==> config.mk <==
export PLATFORM = ihp-sg13g2
export DESIGN_NAME = if_id_stage_flat
export DESIGN_NICKNAME = d
export VERILOG_FILES = /design/src/rtl/mips_pkg.sv /design/src/rtl/if_id_stage_if.sv /design/src/rtl/pipe_skid_buf.sv /design/src/rtl/if_id_stage.sv /design/src/flat_wrapper.sv
export SDC_FILE = /design/constraint.sdc
export NUM_CORES = 1
export LEC_CHECK = 0
export BUFFER_PORTS_ARGS = -buffer_cell sg13g2_buf_2
export CAP_MARGIN = 30
export CORE_MARGIN = 24
export CORE_UTILIZATION = 25
export CTS_BUF_LIST = sg13g2_buf_2 sg13g2_buf_4 sg13g2_buf_8
export CTS_CLUSTER_DIAMETER = 120
export CTS_CLUSTER_SIZE = 6
export DETAILED_ROUTE_END_ITERATION = 10
export PLACE_DENSITY = 0.54
export SLEW_MARGIN = 20
export SYNTH_ARGS = -nofsm -noshare
export SYNTH_HDL_FRONTEND = slang
export SYNTH_SLANG_ARGS = --single-unit
export TNS_END_PERCENT = 10
==> constraint.sdc <==
create_clock -name clk -period 1 [get_ports clk]
set_input_delay 0.2 -clock clk [delete_from_list [all_inputs] [get_ports clk]]
set_output_delay 0.2 -clock clk [all_outputs]
set_load 0.02 [all_outputs]
==> src/rtl/mips_pkg.sv <==
// Shared MIPS definitions for the IF/ID stage and the decoder: field positions,
// the bubble instruction, opcode/funct encodings and the field-split helper.
package mips_pkg;

  localparam int OPCODE_LSB = 26;
  localparam int RS_LSB     = 21;
  localparam int RT_LSB     = 16;
  localparam int RD_LSB     = 11;
  localparam int SHAMT_LSB  = 6;
  localparam int FUNCT_LSB  = 0;
  localparam int IMM_LSB    = 0;
  localparam int JADDR_LSB  = 0;

  // sll $0,$0,0 encodes as all zeros
  localparam logic [31:0] NOP_WORD = 32'h0000_0000;

  typedef enum logic [5:0] {
    OP_RTYPE = 6'h00,
    OP_J     = 6'h02,
    OP_JAL   = 6'h03,
    OP_BEQ   = 6'h04,
    OP_BNE   = 6'h05,
    OP_ADDI  = 6'h08,
    OP_ADDIU = 6'h09,
    OP_LW    = 6'h23,
    OP_SW    = 6'h2b
  } opcode_e;

  typedef enum logic [5:0] {
    FN_SLL  = 6'h00,
    FN_SRL  = 6'h02,
    FN_JR   = 6'h08,
    FN_ADD  = 6'h20,
    FN_ADDU = 6'h21,
    FN_SUB  = 6'h22,
    FN_AND  = 6'h24,
    FN_OR   = 6'h25,
    FN_SLT  = 6'h2a
  } funct_e;

  typedef struct packed {
    logic [5:0]  opcode;
    logic [4:0]  rs;
    logic [4:0]  rt;
    logic [4:0]  rd;
    logic [4:0]  shamt;
    logic [5:0]  funct;
    logic [31:0] imm_sext;
    logic [25:0] jaddr;
  } id_fields_t;

  function automatic id_fields_t split_instr(input logic [31:0] instr);
    id_fields_t f;
    f.opcode   = instr[OPCODE_LSB +: 6];
    f.rs       = instr[RS_LSB +: 5];
    f.rt       = instr[RT_LSB +: 5];
    f.rd       = instr[RD_LSB +: 5];
    f.shamt    = instr[SHAMT_LSB +: 5];
    f.funct    = instr[FUNCT_LSB +: 6];
    f.imm_sext = {{16{instr[IMM_LSB + 15]}}, instr[IMM_LSB +: 16]};
    f.jaddr    = instr[JADDR_LSB +: 26];
    return f;
  endfunction

endpackage

==> src/rtl/if_id_stage_if.sv <==
// Valid/ready bus carrying {PC+4, instruction}; used on both the fetch and decode side.
interface if_id_stage_if #(
  parameter int PC_W = 32
);
  logic            valid;
  logic            ready;
  logic [PC_W-1:0] pc_plus4;
  logic [31:0]     instr;

  modport master (output valid, output pc_plus4, output instr, input ready);
  modport slave  (input valid, input pc_plus4, input instr, output ready);
endinterface

==> src/rtl/pipe_skid_buf.sv <==
// Two-entry valid/ready skid buffer. in_ready depends only on registered state, so
// there is no combinational path from out_ready back to the producer.
module pipe_skid_buf #(
  parameter int W = 64
) (
  input  logic         clk,
  input  logic         rst,
  input  logic         flush,
  input  logic         in_valid,
  output logic         in_ready,
  input  logic [W-1:0] in_data,
  output logic         out_valid,
  input  logic         out_ready,
  output logic [W-1:0] out_data
);

  logic         main_valid_q, main_valid_d;
  logic         skid_valid_q, skid_valid_d;
  logic [W-1:0] main_data_q, main_data_d;
  logic [W-1:0] skid_data_q, skid_data_d;
  logic         push, pop;

  assign in_ready  = ~skid_valid_q;
  assign out_valid = main_valid_q;
  assign out_data  = main_data_q;
  assign push      = in_valid & ~skid_valid_q;
  assign pop       = main_valid_q & out_ready;

  always_comb begin
    main_valid_d = main_valid_q;
    skid_valid_d = skid_valid_q;
    main_data_d  = main_data_q;
    skid_data_d  = skid_data_q;
    if (flush) begin
      main_valid_d = 1'b0;
      skid_valid_d = 1'b0;
    end else if (skid_valid_q) begin
      // Full: no push possible; a pop promotes the skid entry
      if (pop) begin
        main_data_d  = skid_data_q;
        skid_valid_d = 1'b0;
      end
    end else if (main_valid_q) begin
      case ({push, pop})
        2'b11: main_data_d = in_data;
        2'b01: main_valid_d = 1'b0;
        2'b10: begin
          skid_data_d  = in_data;
          skid_valid_d = 1'b1;
        end
        default: ;
      endcase
    end else if (push) begin
      main_valid_d = 1'b1;
      main_data_d  = in_data;
    end
  end

  always_ff @(posedge clk) begin
    if (rst) begin
      main_valid_q <= 1'b0;
      skid_valid_q <= 1'b0;
      main_data_q  <= '0;
      skid_data_q  <= '0;
    end else begin
      main_valid_q <= main_valid_d;
      skid_valid_q <= skid_valid_d;
      main_data_q  <= main_data_d;
      skid_data_q  <= skid_data_d;
    end
  end

endmodule

==> src/rtl/if_id_stage.sv <==
// IF/ID pipeline register: skid-buffered fetch entries presented to decode with fields pre-split.
// Define IF_ID_PERF_CNT_EN to add saturating stall/flush performance counters.
module if_id_stage
  import mips_pkg::*;
#(
  parameter int          PC_W      = 32,
  parameter logic [31:0] NOP_INSTR = NOP_WORD
`ifdef IF_ID_PERF_CNT_EN
  ,
  parameter int          CNT_W     = 32
`endif
) (
  input  logic         clk,
  input  logic         rst,
  input  logic         flush,
  if_id_stage_if.slave  fetch,
  if_id_stage_if.master dec,
  output logic [5:0]   id_opcode,
  output logic [4:0]   id_rs,
  output logic [4:0]   id_rt,
  output logic [4:0]   id_rd,
  output logic [4:0]   id_shamt,
  output logic [5:0]   id_funct,
  output logic [31:0]  id_imm_sext,
  output logic [25:0]  id_jaddr
`ifdef IF_ID_PERF_CNT_EN
  ,
  output logic [CNT_W-1:0] stall_cnt,
  output logic [CNT_W-1:0] flush_cnt
`endif
);

  localparam int W = PC_W + 32;

  logic [W-1:0] main_data;
  logic         id_valid;
  logic [31:0]  id_instr;
  id_fields_t   fields;

  pipe_skid_buf #(.W(W)) u_skid (
    .clk       (clk),
    .rst       (rst),
    .flush     (flush),
    .in_valid  (fetch.valid),
    .in_ready  (fetch.ready),
    .in_data   ({fetch.pc_plus4, fetch.instr}),
    .out_valid (id_valid),
    .out_ready (dec.ready),
    .out_data  (main_data)
  );

  // Stale data stays in the register after a pop or flush; decode must see a bubble
  assign id_instr     = id_valid ? main_data[31:0] : NOP_INSTR;
  assign dec.valid    = id_valid;
  assign dec.instr    = id_instr;
  assign dec.pc_plus4 = main_data[W-1:32];

  always_comb begin
    fields = split_instr(id_instr);
  end

  assign id_opcode   = fields.opcode;
  assign id_rs       = fields.rs;
  assign id_rt       = fields.rt;
  assign id_rd       = fields.rd;
  assign id_shamt    = fields.shamt;
  assign id_funct    = fields.funct;
  assign id_imm_sext = fields.imm_sext;
  assign id_jaddr    = fields.jaddr;

`ifdef IF_ID_PERF_CNT_EN
  logic [CNT_W-1:0] stall_cnt_q, stall_cnt_d;
  logic [CNT_W-1:0] flush_cnt_q, flush_cnt_d;

  always_comb begin
    stall_cnt_d = stall_cnt_q;
    flush_cnt_d = flush_cnt_q;
    if (id_valid && !dec.ready && !(&stall_cnt_q)) stall_cnt_d = stall_cnt_q + 1'b1;
    if (flush && !(&flush_cnt_q))                  flush_cnt_d = flush_cnt_q + 1'b1;
  end

  always_ff @(posedge clk) begin
    if (rst) begin
      stall_cnt_q <= '0;
      flush_cnt_q <= '0;
    end else begin
      stall_cnt_q <= stall_cnt_d;
      flush_cnt_q <= flush_cnt_d;
    end
  end

  assign stall_cnt = stall_cnt_q;
  assign flush_cnt = flush_cnt_q;
`endif

endmodule
==> src/flat_wrapper.sv <==
// flat-port wrapper written by rule: the top's interface ports become plain ports
module if_id_stage_flat import mips_pkg::*;
#(
  parameter int          PC_W      = 32,
  parameter logic [31:0] NOP_INSTR = NOP_WORD

)
  (clk, rst, flush, id_opcode, id_rs, id_rt, id_rd, id_shamt, id_funct, id_imm_sext, id_jaddr, fetch_valid, fetch_pc_plus4, fetch_instr, fetch_ready, dec_valid, dec_pc_plus4, dec_instr, dec_ready);
  if_id_stage_if #(.PC_W(PC_W)) fetch_i ();
  if_id_stage_if #(.PC_W(PC_W)) dec_i ();
  input  logic clk;
  input  logic rst;
  input  logic flush;
  output logic [5:0] id_opcode;
  output logic [4:0] id_rs;
  output logic [4:0] id_rt;
  output logic [4:0] id_rd;
  output logic [4:0] id_shamt;
  output logic [5:0] id_funct;
  output logic [31:0] id_imm_sext;
  output logic [25:0] id_jaddr;
  input wire logic [$bits(fetch_i.valid)-1:0] fetch_valid;
  input wire logic [$bits(fetch_i.pc_plus4)-1:0] fetch_pc_plus4;
  input wire logic [$bits(fetch_i.instr)-1:0] fetch_instr;
  output wire logic [$bits(fetch_i.ready)-1:0] fetch_ready;
  output wire logic [$bits(dec_i.valid)-1:0] dec_valid;
  output wire logic [$bits(dec_i.pc_plus4)-1:0] dec_pc_plus4;
  output wire logic [$bits(dec_i.instr)-1:0] dec_instr;
  input wire logic [$bits(dec_i.ready)-1:0] dec_ready;
  assign fetch_i.valid = fetch_valid;
  assign fetch_i.pc_plus4 = fetch_pc_plus4;
  assign fetch_i.instr = fetch_instr;
  assign fetch_ready = fetch_i.ready;
  assign dec_valid = dec_i.valid;
  assign dec_pc_plus4 = dec_i.pc_plus4;
  assign dec_instr = dec_i.instr;
  assign dec_i.ready = dec_ready;
  if_id_stage #(.PC_W(PC_W), .NOP_INSTR(NOP_INSTR)) u_core (.clk(clk), .rst(rst), .flush(flush), .fetch(fetch_i), .dec(dec_i), .id_opcode(id_opcode), .id_rs(id_rs), .id_rt(id_rt), .id_rd(id_rd), .id_shamt(id_shamt), .id_funct(id_funct), .id_imm_sext(id_imm_sext), .id_jaddr(id_jaddr));
endmodule
* Word-level counts from Yosys, hierarchy flattened
Index checks and enable logic that the tools add are counted. Widths: inputs -> output; s select.
Storage, ports and cells: bits in registers 130, input bits 69, output and inout bits 156, logic and storage cells 30
Operators by class: eq/ne operators 5, muxes and demuxes 13, bitwise gates (word level) 4, reduce and logical (&&, ||, !) cells 4
Operator list (count):
- $mux 64 | 5
- $mux 32 | 1
- $reduce_and 4->1 | 2
- $mux 1 | 7
- $eq 2x2->1 const B | 2
- $ne 3x1->1 const B | 1
- $reduce_bool 3->1 | 1
- $and 1x1->1 | 2
- $eq 2x1->1 const B | 1
- $ne 2x1->1 const B | 1
- $not 1->1 | 2
- $reduce_or 2->1 | 1

* Logic depth before layout (Yosys ltp)
Gate-level depths: netlist of the first run.
word-level depth 6, gate-level depth with buffers 6, depth with buffers taken out 3

* By module
From an unflattened synthesis of the first run, not the netlist that was laid out.
Second synthesis, totals: cells, all modules 838, area, all modules 13814.8 um^2
Modules (own cells, without submodules):
- pipe_skid_buf | times used 1, cells each 713, area an instance 12800.6 um^2, sequential area each 6368.5 um^2
- if_id_stage | times used 1, cells each 125, area an instance 1014.2 um^2, sequential area each 0.0 um^2

* Worst setup path after synthesis of the first run
OpenSTA, ideal clock, no wires.
path kind flip-flop to output port, from register u_core.u_skid.main_valid_q (netlist: u_core.u_skid.out_valid), to output port id_imm_sext[15], arrival time 0.930 ns, required time 0.800 ns, setup slack -0.130 ns, cell stages (with the launch flop) 5, buffers on the path 3, cell sequence dfrbpq_1 buf_8 buf_1 and2_1 buf_1
On the way: word-level cells in the longest chain between the ends 1
Ends and longest elaborated chain:
- from (decl) | RTL line pipe_skid_buf.sv:17 | logic main_valid_q, main_valid_d;
- from (signal assigned) | RTL line pipe_skid_buf.sv:66 | main_valid_q <= main_valid_d;
- $mux 32 | RTL line if_id_stage.sv:53 | assign id_instr = id_valid ? main_data[31:0] : NOP_INSTR;
- to (decl) | RTL line flat_wrapper.sv:20 | output logic [31:0] id_imm_sext;
Every way passes these cells.

* Final worst setup path of the first run
from register u_core.u_skid.main_valid_q (netlist: u_core.u_skid.out_valid), to output port id_imm_sext[25]
Same word-level chain as after synthesis.

==> run_results.csv, run 1 <==
group,metric,value,unit
cells_and_area,synthToLayoutAreaGrowth,34.75,%
sta,rsz0062_at_grt,"yes",
die,tap_cells,0,
pwr,pwr-share-comb,8.2,%
critical_path,critical_path_class,"flop to output port",
yosys,synth_common_cells,"nor2b_1 (192), buf_1 (162), dfrbpq_1 (130), mux2_1 (128), nand2_1 (66)",
yosys,synth_most_common_cell,"nor2b_1",
clock_network,cts.clk_slew.worst_paths,30,ps
sta,relSlewSlack,92.26,%
cells_and_area,layout.nets,1288,
critical_path,arrival,970,ps
clock_network,clockBufferDepth,3,
yosys,synthTopCellsByArea,"dfrbpq_1 (45%), mux2_1 (16%), nor2b_1 (12%)",
die,io-pin-count,225,
sta,fin_crit_sh,117.1,%
die,die-area,81390,sq um
pwr,power_leakage,2428,nW
cells_and_area,final_area,18970,sq um
sta,tightest_slew,194.0,ps
sta,maxSlewViolCount,0,
yosys,yosysSeqAreaShare,45.24,%
clock_network,cts_max_level,5,
die,initial_core_util,25.33,%
critical_path,worstPathMaxFanout,8,
pwr,ir_drop,15.69,mV
clock_network,postCtsHoldBufs,0,
yosys,synth_area,14080,sq um
cells_and_area,num-fill-cells,3616,
clock_network,insertion_delay,300,ps
yosys,synth_cells,871,
route,wl_per_cell,25.70,um
place,dpl.hpwl,24920,um
sta,finalHoldViolations,0,
yosys,synth.avg_cell_area,16.16,sq um
die,die_h,285.3,um
grt,grt_pass1_wl,46260,um
critical_path,crit_path_end_kind,"output port",
pwr,seqPwrFrac,52.7,%
sta,finalSetupViolations,248,
pwr,p_int,11.48,mW
route,vias,5935,
route,drt.antenna.violating_nets,0,
grt,grt_use_total,5.032,%
route,drc_errors,0,
sta,drv_fanout,1,
route,wirelength,31350,um
cells_and_area,diodes,0,
status,violations,"fanout limit, setup timing",
clock_network,cts_tree,"done",
clock_network,cts_buffers,49,
yosys,ys_types,18,
pwr,power.density,730.0,nW/um^2
pwr,clkPwrFrac,39.1,%
die,die_width,285.3,um
sta,finalSetupTns,-30210,ps
grt,grt_max_degree,17,
grt,grt-ovfl-total,0,
clock_network,cts_num_sinks,130,
sta,finClkSkew,6.429,ps
pwr,total_power,13.85,mW
route,first_pass_iters,4,
sta,period_minus_slack,1171,ps
worst_hold_path,hp-class,"input pin to flop",
route,metal2_length,16160,um
yosys,yosys_warnings,1,
critical_path,cp-start-kind,"flop",
die,std_cell_rows,62,
status,outcome,"finished, violations left",
cells_and_area,final_layout_size_suffix_gt1_share,30.00,%
die,core,55570,sq um
route,vias_per_cell,4.865,
yosys,yosysTopAreaCell,"dfrbpq_1",
grt,antenna_found_initial,0,
job,cap_violations,0,
pwr,switching_share,17.09,%
yosys,ys.flop_type,"dfrbpq_1",
pwr,switchingPower,2.366,mW
yosys,ys_ff_latch,130,
place,placed_area,17000,sq um
grt,first_global_vias,6536,
yosys,synth_top_cell_area_share,45.24,%
sta,max_freq,0.8540,GHz
place,finalWeightedCongestion,0.5862,
place,port_buffers,224,
route,wl_metal3,15110,um
sta,timing.final.ws_setup,-170.9,ps
route,drt-initial-drc-count,213,
route,dr_wl_metal4,82,um
clock_network,cts-root-buf,"buf_8",
critical_path,cp_data_required_time,800,ps
critical path: stages, from the launching register on:
cell	delay, ps
dfrbpq_2	200
buf_8	100
and2_2	150
buf_8	100
buf_2	100
final timing paths:
| check | from | endpoint | slack (ps) | depth (start not counted) |
|---|---|---|---|---|
| setup / recovery | u_core.u_skid.out_valid$_SDFFE_PP0N_ | id_imm_sext[25] | -170 | 4 |
| hold / removal | flush | u_core.u_skid.skid_valid_q$_SDFF_PP0_ | 130 | 3 |
| setup reg to reg | u_core.u_skid.out_valid$_SDFFE_PP0N_ | u_core.u_skid.skid_data_q[19]$_SDFFE_PP0P_ | -160 | 7 |
| hold reg to reg | u_core.u_skid.skid_data_q[36]$_SDFFE_PP0P_ | u_core.u_skid.skid_data_q[36]$_SDFFE_PP0P_ | 380 | 2 |
repair_timing:
action / in CTS / in global routing
setup endpoints to repair: 252 / 253
setup buffers: 3 / 0
resized for setup: 59 / 29
pin swaps: 3 / 4
through the flow:
stage | util [%] | setup slack, ps | std cells | hold WS, ps
4_1_cts | 33.74 | -237.9 | 1220 | 100.2
3_3_place_gp | 30.58 | -266.6 | 1164 | 370.4
5_1_grt | 34.13 | -306.4 | 1220 | 83.98
2_1_floorplan | - | -66.31 | 1000 | 285.4
3_5_place_dp | 30.59 | -276.1 | 1165 | 370.5
6_report | 34.13 | -170.9 | 1220 | 125.6
layer usage:
layer	part of all wire [%]	up-vias	GRT usage, %
Metal5	0	-	0
Metal4	0.26	0	0
Metal3	48	20	8.889
Metal2	52	2566	11.46
Metal1	-	3349	-
kinds of logic after synthesis:
group | Yosys count | synth area share, %
compound gates | 67 | 4.408
buf+inv | 186 | 11.43
flops | 130 | 45.24
mux | 128 | 16.50
other cells | 1 | 0.05156
simple gates | 359 | 22.36
state kept, by name, indices dropped and copies added (netlist names):
register	flops
u_core.u_skid.skid_data_q	64
u_core.u_skid.skid_valid_q	1
u_core.u_skid.out_data	64
u_core.u_skid.out_valid	1
cell usage in the layout, fill, tap and decap left out:
cell	count
nor2_1	1
nand2_2	1
nand2_1	65
a22oi_1	1
buf_2	219
buf_1	50
inv_1	4
buf_8	116
tiehi	130
or2_1	2
and2_2	11
and2_1	21
mux2_1	128
nor4_2	1
a21oi_1	64
dfrbpq_2	1
dfrbpq_1	129
a221oi_1	2
nor2b_1	192
buf_4	11
buf_16	6
nand2b_1	65
power groups by stage:
stage | clock, mW | combinational, mW | sequential (mW)
finish | 5.41 | 1.14 | 7.30
floorplan | 0 | 0.706 | 7.33
detailed placement | 0 | 1.08 | 7.36
global placement | 0 | 1.07 | 7.36
CTS | 5.54 | 1.13 | 7.30
global route | 5.81 | 1.25 | 7.31
layout make-up:
type	count	area, sq um	area share [%]
Sequential cell	130	6370	33.59
Timing Repair Buffer	352	4353	22.95
Multi-Input combinational cell	554	6115	32.24
Clock inverter	2	10.89	0.05739
Inverter	2	10.89	0.05739
Clock buffer	50	1165	6.141
Tie cell	130	943.5	4.974
Note: power is estimated with default switching activity, not from simulation.
==> run 2: changes to the inputs <==
Settings changed: SYNTH_HIERARCHICAL from default to 1.
==> run 2 against run 1 <==
Compared with the run above: the flow still finishes with violations (fanout limit, setup timing); first-iteration DRC count fell by 19%; sequential power barely moved; final cell count fell by 0.49%; core utilization barely moved; power fell by 0.53%; synthesized cell count fell by 3.8%; non-clock buffer count fell by 6; via count fell by 2.3%; area after synthesis fell by 1.9%; largest cell class unchanged.
==> run_results.csv, run 2 <==
group,metric,value,unit
sta,max_freq,0.8677,GHz
die,initial_core_util,25.53,%
grt,antenna_found_initial,0,
place,dpl.hpwl,24510,um
clock_network,postCtsHoldBufs,0,
grt,grt_use_metal4,0,%
critical_path,worstPathMaxFanout,7,
route,wl_metal3,14510,um
grt,first_global_vias,6410,
pwr,total_power,13.77,mW
pwr,power_leakage,2353,nW
sta,tightest_slew,215.0,ps
die,io-pin-count,225,
grt,top_usage_layer,"Metal2",
die,std_cell_rows,61,
cells_and_area,final_layout_size_suffix_gt1_share,29.90,%
worst_hold_path,hp-class,"input pin to flop",
critical_path,arrival,950,ps
route,first_pass_iters,4,
sta,timing.final.ws_setup,-152.5,ps
cells_and_area,final_area,18450,sq um
sta,fin_crit_sh,115.2,%
die,die-area,80130,sq um
cells_and_area,layout_commonest_cell,"buf_2",
yosys,yosysTopAreaCell,"dfrbpq_1",
route,dr_wl_metal4,43,um
sta,finalSetupTns,-27320,ps
grt,grt_use_total,5.009,%
place,placed_area,16860,sq um
critical_path,crit_path_end_kind,"output port",
critical_path,cp_data_required_time,800,ps
cells_and_area,num-fill-cells,3534,
grt,metal2_usage,11.61,%
grt,grt-ovfl-total,0,
sta,hold_slack,142.5,ps
yosys,synth_cells,838,
cells_and_area,final_cell_mix,"buf_2 (241), nor2b_1 (192), tiehi (130)",
cells_and_area,layout.nets,1282,
place,port_buffers,224,
clock_network,cts_buffers,49,
status,outcome,"finished, violations left",
sta,finClkSkew,9.121,ps
yosys,synth_area,13810,sq um
die,core,54120,sq um
route,vias,5800,
route,drc_errors,0,
yosys,ys.flop_type,"dfrbpq_1",
grt,grt_max_degree,17,
yosys,yosys_warnings,5,
critical_path,critical_path_class,"flop to output port",
pwr,power.density,746.4,nW/um^2
place,place_ws,-304.7,ps
critical_path,cp-start-kind,"flop",
clock_network,cts_tree,"done",
die,die_width,283.1,um
sta,period_minus_slack,1152,ps
sta,finalSetupViolations,250,
route,metal2_length,16230,um
yosys,synth_common_cells,"nor2b_1 (192), dfrbpq_1 (130), mux2_1 (128), buf_1 (124), nand2_1 (66)",
yosys,yosysSeqAreaShare,46.10,%
clock_network,cts_max_level,5,
cells_and_area,diodes,0,
route,drt-initial-drc-count,172,
cells_and_area,utilization,34.09,%
clock_network,cts-root-buf,"buf_8",
cells_and_area,stdcell_count,1214,
clock_network,insertion_delay,300,ps
yosys,synth_most_common_cell,"nor2b_1",
route,wl_per_cell,25.36,um
place,dp.cells,1153,
yosys,synth_top_cell_area_share,46.10,%
route,vias_per_cell,4.778,
route,drt.antenna.violating_nets,0,
sta,finalHoldViolations,0,
pwr,ir_drop,7.541,mV
place,finalWeightedCongestion,0.5845,
sta,relSlewSlack,91.42,%
cells_and_area,synthToLayoutAreaGrowth,33.57,%
sta,drv_fanout,1,
yosys,synthTopCellsByArea,"dfrbpq_1 (46%), mux2_1 (17%), nor2b_1 (13%)",
die,tap_cells,0,
route,wirelength,30790,um
clock_network,clockBufferDepth,3,
clock_network,cts.clk_slew.worst_paths,30,ps
sta,rsz0062_at_grt,"yes",
grt,grtUsagemetal3,8.690,%
clock_network,cts_num_sinks,130,
yosys,ys_ff_latch,130,
die,die_h,283.1,um
sta,maxSlewViolCount,0,
yosys,synth.avg_cell_area,16.49,sq um
status,violations,"fanout limit, setup timing",
yosys,ys_types,18,
job,cap_violations,0,
grt,grt_pass1_wl,45370,um
run 2: changes by cell type after synthesis, sizes merged:
cell	before	now
buf	184	151
run 2: cell type report:
| class | count | area, sq um | area share (%) |
|---|---|---|---|
| Clock buffer | 50 | 1165 | 6.313 |
| Clock inverter | 2 | 10.89 | 0.05900 |
| Inverter | 2 | 12.70 | 0.06883 |
| Multi-Input combinational cell | 554 | 6124 | 33.19 |
| Sequential cell | 130 | 6370 | 34.52 |
| Tie cell | 130 | 943.5 | 5.113 |
| Timing Repair Buffer | 346 | 3827 | 20.74 |
run 2: cell families after synthesis:
family / after synthesis / share of synthesized area [%]
AOI/OAI and AO/OA: 67 / 4.491
other: 1 / 0.05253
and+or+nand+nor: 359 / 22.79
buffers and inverters: 153 / 9.758
DFF: 130 / 46.10
muxes: 128 / 16.81
run 2: critical path, cell delays in order, from the launching register on:
cell and delay (ps):
dfrbpq_2 200, buf_8 100, buf_1 110, and2_1 130
buf_2 120
run 2: path summary, 6_finish.rpt:
check                                              from                                    endpoint  slack [ps]  cells after the start
min reg2reg  u_core/u_skid/skid_data_q[30]$_SDFFE_PP0P_  u_core/u_skid/skid_data_q[30]$_SDFFE_PP0P_         380                      2
max reg2reg        u_core/u_skid/out_valid$_SDFFE_PP0N_  u_core/u_skid/skid_data_q[61]$_SDFFE_PP0P_        -130                      6
max                u_core/u_skid/out_valid$_SDFFE_PP0N_                                    id_rs[2]        -150                      4
min                                               flush        u_core/u_skid/out_valid$_SDFFE_PP0N_         140                      3
run 2: power by group:
group	total, mW	internal, mW	switching (mW)
combinational	1.09	0.591	0.501
sequential	7.30	7.25	0.0483
clock	5.38	3.60	1.78
total	13.8	11.4	2.33
run 2: what timing repair did:
item,CTS,global route
endpoints found under the setup margin,252,252
resized for setup,42,18
setup buffers,5,5
pin swaps,3,2
run 2: per-layer routing:
layer   part of all wire [%]  up-vias
Metal4                  0.14        0
Metal1                     -     3345
Metal3                    47       17
Metal2                    53     2438
Metal5                     0        -
